==> src/rtl/regfile_context_sequencer.sv <==
// Context save/restore sequencer: walks an inclusive register index range, streaming
// register bytes out (save) or committing a byte stream through the write port (restore).
module regfile_context_sequencer #(
  parameter int NUM_REGS = 16,
  parameter int ADDR_W   = 4
) (
  input  logic              clk,
  input  logic              reset,
  input  logic              save_req,
  input  logic              restore_req,
  input  logic [ADDR_W-1:0] range_lo,
  input  logic [ADDR_W-1:0] range_hi,
  output logic              busy,
  output logic              done,
  output logic              err,
  output logic [ADDR_W-1:0] rf_read_addr,
  input  logic [7:0]        rf_read_data,
  output logic [ADDR_W-1:0] rf_write_addr,
  output logic [7:0]        rf_write_data,
  output logic              rf_write_enable,
  output logic              out_valid,
  output logic [7:0]        out_data,
  output logic [ADDR_W-1:0] out_idx,
  input  logic              out_ready,
  input  logic              in_valid,
  input  logic [7:0]        in_data,
  output logic              in_ready
);

  typedef enum logic [1:0] {IDLE, SAVE, RESTORE, DONE} state_t;

  localparam logic [ADDR_W-1:0] LAST_IDX = ADDR_W'(NUM_REGS - 1);

  state_t            state;
  state_t            state_next;
  logic [ADDR_W-1:0] idx;
  logic [ADDR_W-1:0] hi;
  logic              err_flag;
  logic              start;
  logic              empty;
  logic              xfer;
  logic              last;

  assign start = save_req || restore_req;
  assign empty = range_lo > range_hi;
  // The top index also ends the walk so idx can never wrap back to 0.
  assign last  = (idx == hi) || (idx == LAST_IDX);

  // Data paths are unqualified; the strobes alone say when they mean anything.
  assign out_data      = rf_read_data;
  assign rf_write_data = in_data;

  always_ff @(posedge clk) begin
    if (!reset) begin
      state <= IDLE;
    end else begin
      state <= state_next;
    end
  end

  always_comb begin
    state_next      = state;
    busy            = 1'b0;
    done            = 1'b0;
    err             = 1'b0;
    rf_read_addr    = '0;
    rf_write_addr   = '0;
    rf_write_enable = 1'b0;
    out_valid       = 1'b0;
    out_idx         = '0;
    in_ready        = 1'b0;
    xfer            = 1'b0;
    case (state)
      IDLE: begin
        if (save_req) begin
          state_next = empty ? DONE : SAVE;
        end else if (restore_req) begin
          state_next = empty ? DONE : RESTORE;
        end
      end
      SAVE: begin
        busy         = 1'b1;
        out_valid    = 1'b1;
        rf_read_addr = idx;
        out_idx      = idx;
        xfer         = out_ready;
        if (xfer && last) begin
          state_next = DONE;
        end
      end
      RESTORE: begin
        busy            = 1'b1;
        in_ready        = 1'b1;
        rf_write_addr   = idx;
        rf_write_enable = in_valid;
        xfer            = in_valid;
        if (xfer && last) begin
          state_next = DONE;
        end
      end
      DONE: begin
        busy       = 1'b1;
        done       = 1'b1;
        err        = err_flag;
        state_next = IDLE;
      end
      default: state_next = IDLE;
    endcase
  end

  always_ff @(posedge clk) begin
    if (!reset) begin
      idx      <= '0;
      hi       <= '0;
      err_flag <= 1'b0;
    end else begin
      case (state)
        IDLE: begin
          if (start) begin
            idx      <= range_lo;
            hi       <= range_hi;
            err_flag <= empty;
          end
        end
        SAVE, RESTORE: begin
          if (xfer && !last) begin
            idx <= idx + 1'b1;
          end
        end
        DONE: err_flag <= 1'b0;
        default: ;
      endcase
    end
  end

endmodule

==> config.mk <==
export PLATFORM = ihp-sg13g2
export DESIGN_NAME = regfile_context_sequencer
export DESIGN_NICKNAME = d
export VERILOG_FILES = /design/src/rtl/regfile_context_sequencer.sv
export SDC_FILE = /design/constraint.sdc
export NUM_CORES = 1
export LEC_CHECK = 0
export BUFFER_PORTS_ARGS = -buffer_cell sg13g2_buf_2
export CORE_AREA = 24 24 87 90
export DETAILED_ROUTE_END_ITERATION = 10
export DIE_AREA = 0 0 111 114
export PLACE_DENSITY_LB_ADDON = 0.1
export SETUP_SLACK_MARGIN = 0.1
export SYNTH_ARGS = -nofsm -noshare
export SYNTH_HDL_FRONTEND = slang
export SYNTH_SLANG_ARGS = --single-unit
==> constraint.sdc <==
create_clock -name clk -period 3.3 [get_ports clk]
set_clock_uncertainty 0.15 [all_clocks]
set_input_delay 0.99 -clock clk [delete_from_list [all_inputs] [get_ports clk]]
set_output_delay 0.99 -clock clk [all_outputs]
set_load 0.005 [all_outputs]
## Word level (Yosys, flattened, before mapping)

Index checks and enable logic that the tools add are counted.

- Bits in writable memories: 0
- Bits in latches: 0
- Bits in read-only memories: 0
- Output and inout bits: 34
- Memories: 0
- Input bits: 30
- Bits in registers: 11

- Shift operators: 0
- $add $sub $neg: 1
- Divide/modulo/power cells: 0
- Reductions and logical operators: 15
- $mul: 0
- Eq/ne operators: 10
- Mux-type cells: 21
- Bitwise gates (word level): 0
- Magnitude comparators: 1

Operator list:

| kind | count |
|---|---|
| 4-bit 2-to-1 mux | 4 |
| 2-bit 2-to-1 mux | 5 |
| 1-bit 2-to-1 mux | 8 |
| 2-bit != test, second input constant | 4 |
| 2-bit one-hot mux with 4 select lines | 1 |
| 4-bit one-hot mux with 2 select lines | 1 |
| 3-bit AND reduction | 2 |
| 4-bit by 1-bit adder with 4-bit output, second input constant | 1 |
| 2-bit == test, second input constant | 2 |
| 4-bit == test | 1 |
| 4-bit == test, second input constant | 1 |
| 4-bit > comparator | 1 |
| 1-bit one-hot mux with 2 select lines | 2 |
| 2-bit AND reduction | 2 |
| 2-bit nonzero test | 2 |
| 1-bit logical AND | 3 |
| 3-bit != test, second input constant | 1 |
| 3-bit OR reduction | 1 |
| 2-bit by 1-bit == test with 1-bit output, second input constant | 1 |
| 2-bit zero test | 1 |
| 1-bit logical OR | 2 |
| 2-bit OR reduction | 1 |
| 1-bit zero test | 1 |

## Depth between registers and ports, before layout

Gate-level depths: netlist of the first run.

- Depth after elaboration: 6
- Mapped depth: 7
- Gate-level depth less buffers: 6

## Worst setup path before layout of the first run

No wires, ideal clock.

- Path kind: input to output
- Start point: input in_valid
- End point: output rf_write_enable
- Data required time: 2160 ps
- Arrival: 1142 ps
- Buffers on the path: 0
- Setup slack: 1018 ps
- Stages on the path: 2
- Path through: nand3b_1 inv_1

- Cells in the longest elaborated chain, start to end: 1

RTL lines:

| what | RTL line | RTL |
|---|---|---|
| from (decl) | 25 | `input logic in_valid,` |
| 1-bit 2-to-1 mux | 73 | `case (state)` |
| to (decl) | 20 | `output logic rf_write_enable,` |

No other way between the ends.

## Worst setup path in the final report of the first run

Ends and elaborated chain as after synthesis.

==> metrics.md, run 1 <==
| Metric | Value |
|---|---|
| Maximum fanout count along the critical path | 3 |
| Total half-perimeter wirelength after legalization and detailed placement | 3.22 mm |
| Most common flop cell mapped by yosys | sg13g2_dfrbpq_1 |
| Count of hold buffers inserted by post-cts repair | 0 |
| DR vias/cell | 5.67 |
| Max clock buf depth | 2 |
| Count of distinct cell types in the synthesized netlist | 26 |
| Slew HR | 88.4% |
| Count of antenna-violating nets left after detailed routing | 0 |
| Clock-pin slew reported for the worst setup and hold paths after clock tree synthesis | 70 ps |
| Actual transition at the worst max-transition pin | 291 ps |
| DRC errors left | 0 |
| Metal4 WL post-DR | 64 um |
| Unrepaired setup endpoints after global routing | no |
| CTS Buf Count | 3 |
| Syn avg cell area | 13.1 um^2 |
| Area inside the core boundary | 0.00380 mm^2 |
| Crit path largest cell delay | 120 ps |
| Final slew viol count | 0 |
| Overall die width | 111 um |
| TritonCTS clock tree | done |
| Die outline height | 114 um |
| Design Power | about 500 uW |
| Sequential Area | 539 um^2 |
| Min-delay worst type | flop to flop |
| Synthesis Warnings | 1 |
| Most common cell after layout, fill and taps aside | sg13g2_buf_2 |
| Start-to-end type of the worst setup path | input port to primary output |
| Placer congestion estimate | 0.561 |
| Wirelength per Cell | between 20 and 25 um |
| Count of buffers added by post-CTS timing repair for setup | 0 |
| Number of nets in the layout | around 190 |
| Clock sink count | 11 |
| Area growth syn-to-layout | 13.2% |
| Shortest clock period the worst path allows after layout | 2430 ps |
| Status | complete, no violations |
| Ordered cell list for the critical path | buf_2, nand3b_1, inv_1, buf_2 |
| Number of buffer cells added on primary ports | 31 |
| Proportion of layout cells with a drive suffix above 1 | 24.4% |
| Critical path's most frequent cell | sg13g2_buf_2 |
| Total number of tap cells | 0 |
| Initial Utilization | 44.6% |
| Total length of routed wires | 3.82 mm |
| CP Data Required Time | 2160 ps |
| Global-route congestion overflow total | 0 |
| Number of standard cells after synthesis | 129 |
| Worst-case setup margin in the final layout | between 800 and 900 ps |
| Number of maximum-capacitance violations | 0 |
| Post-CTS resize count | 0 |
| Clock Latency Late Sink | 160 ps |
| Leakage power figure | between 0.1 and 0.15 uW |
| Number of fill cells in the layout | 242 |
| Share of the yosys chip area belonging to registers | 31.8% |
| Detailed-route via count | 884 |
| Largest net degree at the start of global routing | 9 |
| First-iteration detailed-routing DRC count | 21 |
| Ant diodes | 0 |
| All-layer global routing usage | 4.27% |
| Area taken by multi-input logic gates | 905 um^2 |
| Metal2 Routed Length | 1.97 mm |
| Final Cell Area | about 0.0019 mm^2 |
| First-pass GRT wire length | 5.93 mm |
| Placed inst area | 0.00189 mm^2 |
| Number of antenna violations at the first check in global routing | 0 |
| Total Neg Setup Slack | 0 ps |
| Crit-path slowest cell | sg13g2_nand3b_1 |
| Final clock period utilization by the worst path | 73.8% |
| Endpoint class of the critical path | primary output |
| CTS H-Tree Depth | 1 |
| Fmax achieved | 411 MHz |
| Syn Std Cell Area | 0.00169 mm^2 |
| FF-to-FF setup slack | 1810 ps |
| Die Footprint | between 0.01 and 0.015 mm^2 |
| Clock Root Buffer | sg13g2_buf_2 |
| Setup crit start kind | input port |
| Setup-violating endpoint count in the final report | 0 |
| Metal3 WL | 1.79 mm |
| Worst ir drop on vdd | 1740 uV |
| Utilization of the core after routing | 50.4% |
| IO Count | 64 |
| Register bit total from synthesis | 11 |
| Final hold violation count | 0 |
| Number of global-route vias before repair | 915 |
| Largest delay contributor family on the critical path | buffers and inverters |
| Power Density | 261 mW/mm^2 |
| Commonest non-fill, non-tap cells in the layout | 34 x sg13g2_buf_2, 15 x sg13g2_and2_1, 11 x sg13g2_dfrbpq_1, 11 x sg13g2_tiehi, 10 x sg13g2_o21ai_1 |
| Buffers plus inverters on the worst setup path | 3 |
| Count of TritonRoute iterations in the first routing pass | 4 |
| Worst setup slack before clock tree synthesis | 859 ps |
| Arrival time of the worst setup path | 1290 ps |
| Max-fanout violation count | 0 |
| Site Rows | 16 |
## power breakdown
group	switching [uW]	internal (uW)
clock network	29.6	19.2
logic	101	99.0
registers	27.3	224
total	158	342
## Yosys cell counts, types with 5 or more instances
library cell / count / area (um^2)
sg13g2_a21o_1: 7 / 88.9
sg13g2_a21oi_1: 6 / 54.4
sg13g2_and2_1: 15 / 136
sg13g2_buf_1: 21 / 152
sg13g2_dfrbpq_1: 11 / 539
sg13g2_inv_1: 8 / 43.5
sg13g2_nand2_1: 8 / 58.1
sg13g2_nor3_1: 5 / 45.4
sg13g2_o21ai_1: 10 / 90.7
## sequential cells by signal, indices dropped and copies added (netlist names)
name / flops
state: 2
idx: 4
hi: 4
err_flag: 1
## final cells by class
class	instances	share of cell area, %
clock inverters	1	0.284
repair buffers	36	16.6
tie cells	11	4.16
clock buffers	3	1.42
flip-flops and latches	11	28.1
multi-input cells	86	47.2
inverters	8	2.27
## metal layers
| metal | vias up | GRT usage (%) | share of wire [%] |
|---|---|---|---|
| Metal4 | 0 | 0.193 | 1.7 |
| Metal3 | 19 | 7.02 | 47 |
| Metal2 | 400 | 10.3 | 51 |
| Metal1 | 465 | - | - |
| Metal5 | - | 0 | 0 |
## stage by stage
stage | std cells | hold WS [ps]
after detailed placement | 152 | 145
after global routing | 156 | 199
after floorplan | 139 | 125
after CTS | 156 | 167
final | 156 | 166
after global placement | 152 | 140
## worst reg2reg max path: cells and delay by family, from the launching register on
kind | cells | stage delay [ps]
buffers and inverters | 1 | 150
AND/OR/NAND/NOR | 1 | 150
AO/OA/AOI/OAI | 3 | 450
flip-flops | 1 | 240
multiplexers | 1 | 240
## cell families (layout without fill, tap and decap cells)
| logic type | after synthesis | count (layout) | share of synthesized area (%) |
|---|---|---|---|
| simple gates | 51 | 51 | 28.2 |
| buf+inv | 31 | 48 | 14.3 |
| compound gates | 26 | 26 | 16.4 |
| flops | 11 | 11 | 31.8 |
| mux | 5 | 5 | 5.46 |
| xor+xnor | 4 | 4 | 3.43 |
| other cells | 1 | 11 | 0.428 |
## final timing paths
path	start	cells past startpoint	endpoint
worst max-delay path	in_valid	4	rf_write_enable
worst min-delay path	err_flag$_SDFFE_PN0P_	2	err_flag$_SDFFE_PN0P_
worst max register to register	state[1]$_SDFFE_PN0P_	6	idx[0]$_SDFFE_PN0P_
worst min register to register	err_flag$_SDFFE_PN0P_	2	err_flag$_SDFFE_PN0P_
Power figures use the tool's default switching activity.
==> run 2, diff against run 1 <==
--- a/config.mk
+++ b/config.mk
@@ -6,9 +6,9 @@
 export NUM_CORES = 1
 export LEC_CHECK = 0
 export BUFFER_PORTS_ARGS = -buffer_cell sg13g2_buf_2
-export CORE_AREA = 24 24 87 90
+export CORE_MARGIN = 24
+export CORE_UTILIZATION = 41
 export DETAILED_ROUTE_END_ITERATION = 10
-export DIE_AREA = 0 0 111 114
 export PLACE_DENSITY_LB_ADDON = 0.1
 export SETUP_SLACK_MARGIN = 0.1
 export SYNTH_ARGS = -nofsm -noshare
==> constraint.sdc (replaced) <==
create_clock -name clk -period 2.11 [get_ports clk]
set_clock_uncertainty 0.15 [all_clocks]
set_input_delay 0.633 -clock clk [delete_from_list [all_inputs] [get_ports clk]]
set_output_delay 0.633 -clock clk [all_outputs]
set_load 0.005 [all_outputs]
==> metrics.md, run 2 (synthesized netlist as in run 1, its figures left out) <==
| Metric | Value |
|---|---|
| Count of TritonRoute iterations in the first routing pass | 3 (-1) |
| Number of nets in the layout | 187 (unchanged) |
| DRC errors left | 0 (unchanged) |
| Post-CTS resize count | 0 (unchanged) |
| Max-fanout violation count | 0 (unchanged) |
| Ordered cell list for the critical path | buf_2, nand3b_1, inv_1, buf_2 |
| Min-Delay Path Depth | 2 (unchanged) |
| Endpoint class of the critical path | primary output |
| First-iteration detailed-routing DRC count | 41 (+95%) |
| Fmax achieved | between 500 and 600 MHz |
| Initial Utilization | 43.9% (-0.67 points) |
| Buffers plus inverters on the worst setup path | 3 (unchanged) |
| Arrival time of the worst setup path | 950 ps (-340 ps) |
| Commonest non-fill, non-tap cells in the layout | 34 x sg13g2_buf_2, 15 x sg13g2_and2_1, 11 x sg13g2_dfrbpq_1, 11 x sg13g2_tiehi, 10 x sg13g2_o21ai_1 |
| Largest delay contributor family on the critical path | buffers and inverters |
| Final slew viol count | 0 (unchanged) |
| Die outline height | 112 um (-1.5%) |
| Final clock period utilization by the worst path | 82.0% |
| Total Neg Setup Slack | 0 ps (unchanged) |
| Total half-perimeter wirelength after legalization and detailed placement | 3.24 mm (+0.60%) |
| Worst ir drop on vdd | 2650 uV (+52%) |
| Number of maximum-capacitance violations | 0 (unchanged) |
| Worst-case setup margin in the final layout | 380 ps (-485 ps) |
| Count of antenna-violating nets left after detailed routing | 0 (unchanged) |
| Final hold violation count | 0 (unchanged) |
| Overall die width | 112 um (+1.2%) |
| Total number of tap cells | 0 (unchanged) |
| Power Density | 409 mW/mm^2 (+57%) |
| Largest net degree at the start of global routing | 9 (unchanged) |
| Critical register-to-register path startpoint | state[1]$_SDFFE_PN0P_ |
| Number of antenna violations at the first check in global routing | 0 (unchanged) |
| Setup-violating endpoint count in the final report | 0 (unchanged) |
| Actual transition at the worst max-transition pin | 292 ps (+1.76 ps) |
| Leakage power figure | 0.129 uW (+4.5%) |
| Design Power | 785 uW (+57%) |
| Worst setup slack before clock tree synthesis | 320 ps (-539 ps) |
| Slew HR | 88.3% (about the same) |
| Biggest regs | hi x4, idx x4, state x2 |
| Crit path largest cell delay | 130 ps (about the same) |
| Crit path launch | in_valid |
| CP Data Required Time | 1330 ps (-830 ps) |
| TritonCTS clock tree | done |
| Maximum fanout count along the critical path | 3 (unchanged) |
| Total length of routed wires | 3.82 mm (unchanged) |
| Min-delay worst type | flop to flop |
| Clock Latency Late Sink | 170 ps (about the same) |
| Number of cells traversed by the worst register-to-register path | 6 (unchanged) |
| Most common cell after layout, fill and taps aside | sg13g2_buf_2 |
| Area growth syn-to-layout | 13.2% (unchanged) |
| Status | complete, no violations |
| Count of hold buffers inserted by post-cts repair | 0 (unchanged) |
| Detailed-route via count | 874 (-1.1%) |
| FF-to-FF setup slack | 610 ps (-1200 ps) |
| IO Count | 64 (unchanged) |
| Crit-path slowest cell | sg13g2_nand3b_1 |
| Clock-pin slew reported for the worst setup and hold paths after clock tree synthesis | 70 ps (about the same) |
| CTS Buf Count | 3 (unchanged) |
| Metal2 Routed Length | 1.93 mm (-1.9%) |
| End of the worst register-to-register path | idx[0]$_SDFFE_PN0P_ |
| Clock sink count | 11 (unchanged) |
| All-layer global routing usage | 4.27% (-0.0050 points) |
| Ant diodes | 0 (unchanged) |
| Proportion of layout cells with a drive suffix above 1 | 24.4% (unchanged) |
| Area inside the core boundary | 0.00386 mm^2 (+1.5%) |
| Global-route congestion overflow total | 0 (unchanged) |
| Number of buffer cells added on primary ports | 31 (unchanged) |
| Unrepaired setup endpoints after global routing | no |
| Metal4 WL post-DR | 63 um (-1.6%) |
| Count of buffers added by post-CTS timing repair for setup | 0 (unchanged) |
| Startpoint of the lowest-slack hold path | err_flag$_SDFFE_PN0P_ |
| Max Used Layer | Metal4 |
| Clock Root Buffer | sg13g2_buf_2 |
| Wirelength per Cell | 24.5 um (unchanged) |
| Setup crit start kind | input port |
| First-pass GRT wire length | 5.82 mm (-1.9%) |
| Shortest clock period the worst path allows after layout | 1730 ps |
| CTS H-Tree Depth | 1 (unchanged) |
| Die Footprint | 0.0126 mm^2 (-0.36%) |
| Max clock buf depth | 2 (unchanged) |
| Critical path's most frequent cell | sg13g2_buf_2 |
| DR vias/cell | 5.60 (-1.1%) |
| Site Rows | 16 (unchanged) |
| Placer congestion estimate | 0.541 (-3.6%) |
| Metal3 WL | 1.83 mm (+2.1%) |
| Start-to-end type of the worst setup path | input port to primary output |
| Destination of the worst hold path | err_flag$_SDFFE_PN0P_ |
| Number of global-route vias before repair | 906 (-0.98%) |
[run 2: worst min-delay path, delay by kind of cell, from the launching register on]
| kind | cells | cell delay (ps) |
|---|---|---|
| simple gates | 2 | 90 |
| flops | 1 | 190 |
[run 2: area by class of cell]
cell class	count	area, um^2
repair buffers	36	318
multi-input cells	86	905
clock inverters	1	5.44
fillers	239	1940
clock buffers	3	27.2
flip-flops and latches	11	539
tie cells	11	79.8
inverters	8	43.5
[run 2: metrics by stage]
stage / hold WS [ps] / std cells / util [%] / instance area [um^2]
final: 169 / 156 / 49.7 / 1920
after global routing: 208 / 156 / 49.7 / 1920
after CTS: 169 / 156 / 49.7 / 1920
after detailed placement: 148 / 152 / 48.8 / 1890
after global placement: 140 / 152 / 48.8 / 1890
after floorplan: 125 / 139 / - / 1770
[run 2: where the power goes]
group	total [uW]	internal, uW	switching (uW)
combinational	314	155	159
clock	75.8	29.9	45.8
sequential	395	351	44.2
total	785	535	249
[run 2: layer usage]
| metal | global-route usage, % | up-vias |
|---|---|---|
| Metal1 | - | 466 |
| Metal2 | 10.4 | 396 |
| Metal3 | 6.84 | 12 |
| Metal4 | 0.267 | 0 |
| Metal5 | 0 | - |
[run 2: worst max path at each step]
stage               depth (start not counted)             endpoint  slack (ps)
floorplan                                   5  idx[0]$_SDFFE_PN0P_         500
global placement                            6  idx[0]$_SDFFE_PN0P_         370
detailed placement                          6  idx[0]$_SDFFE_PN0P_         320
CTS                                         4      rf_write_enable         370
global route                                4      rf_read_addr[1]         310
finish                                      4      rf_write_enable         380
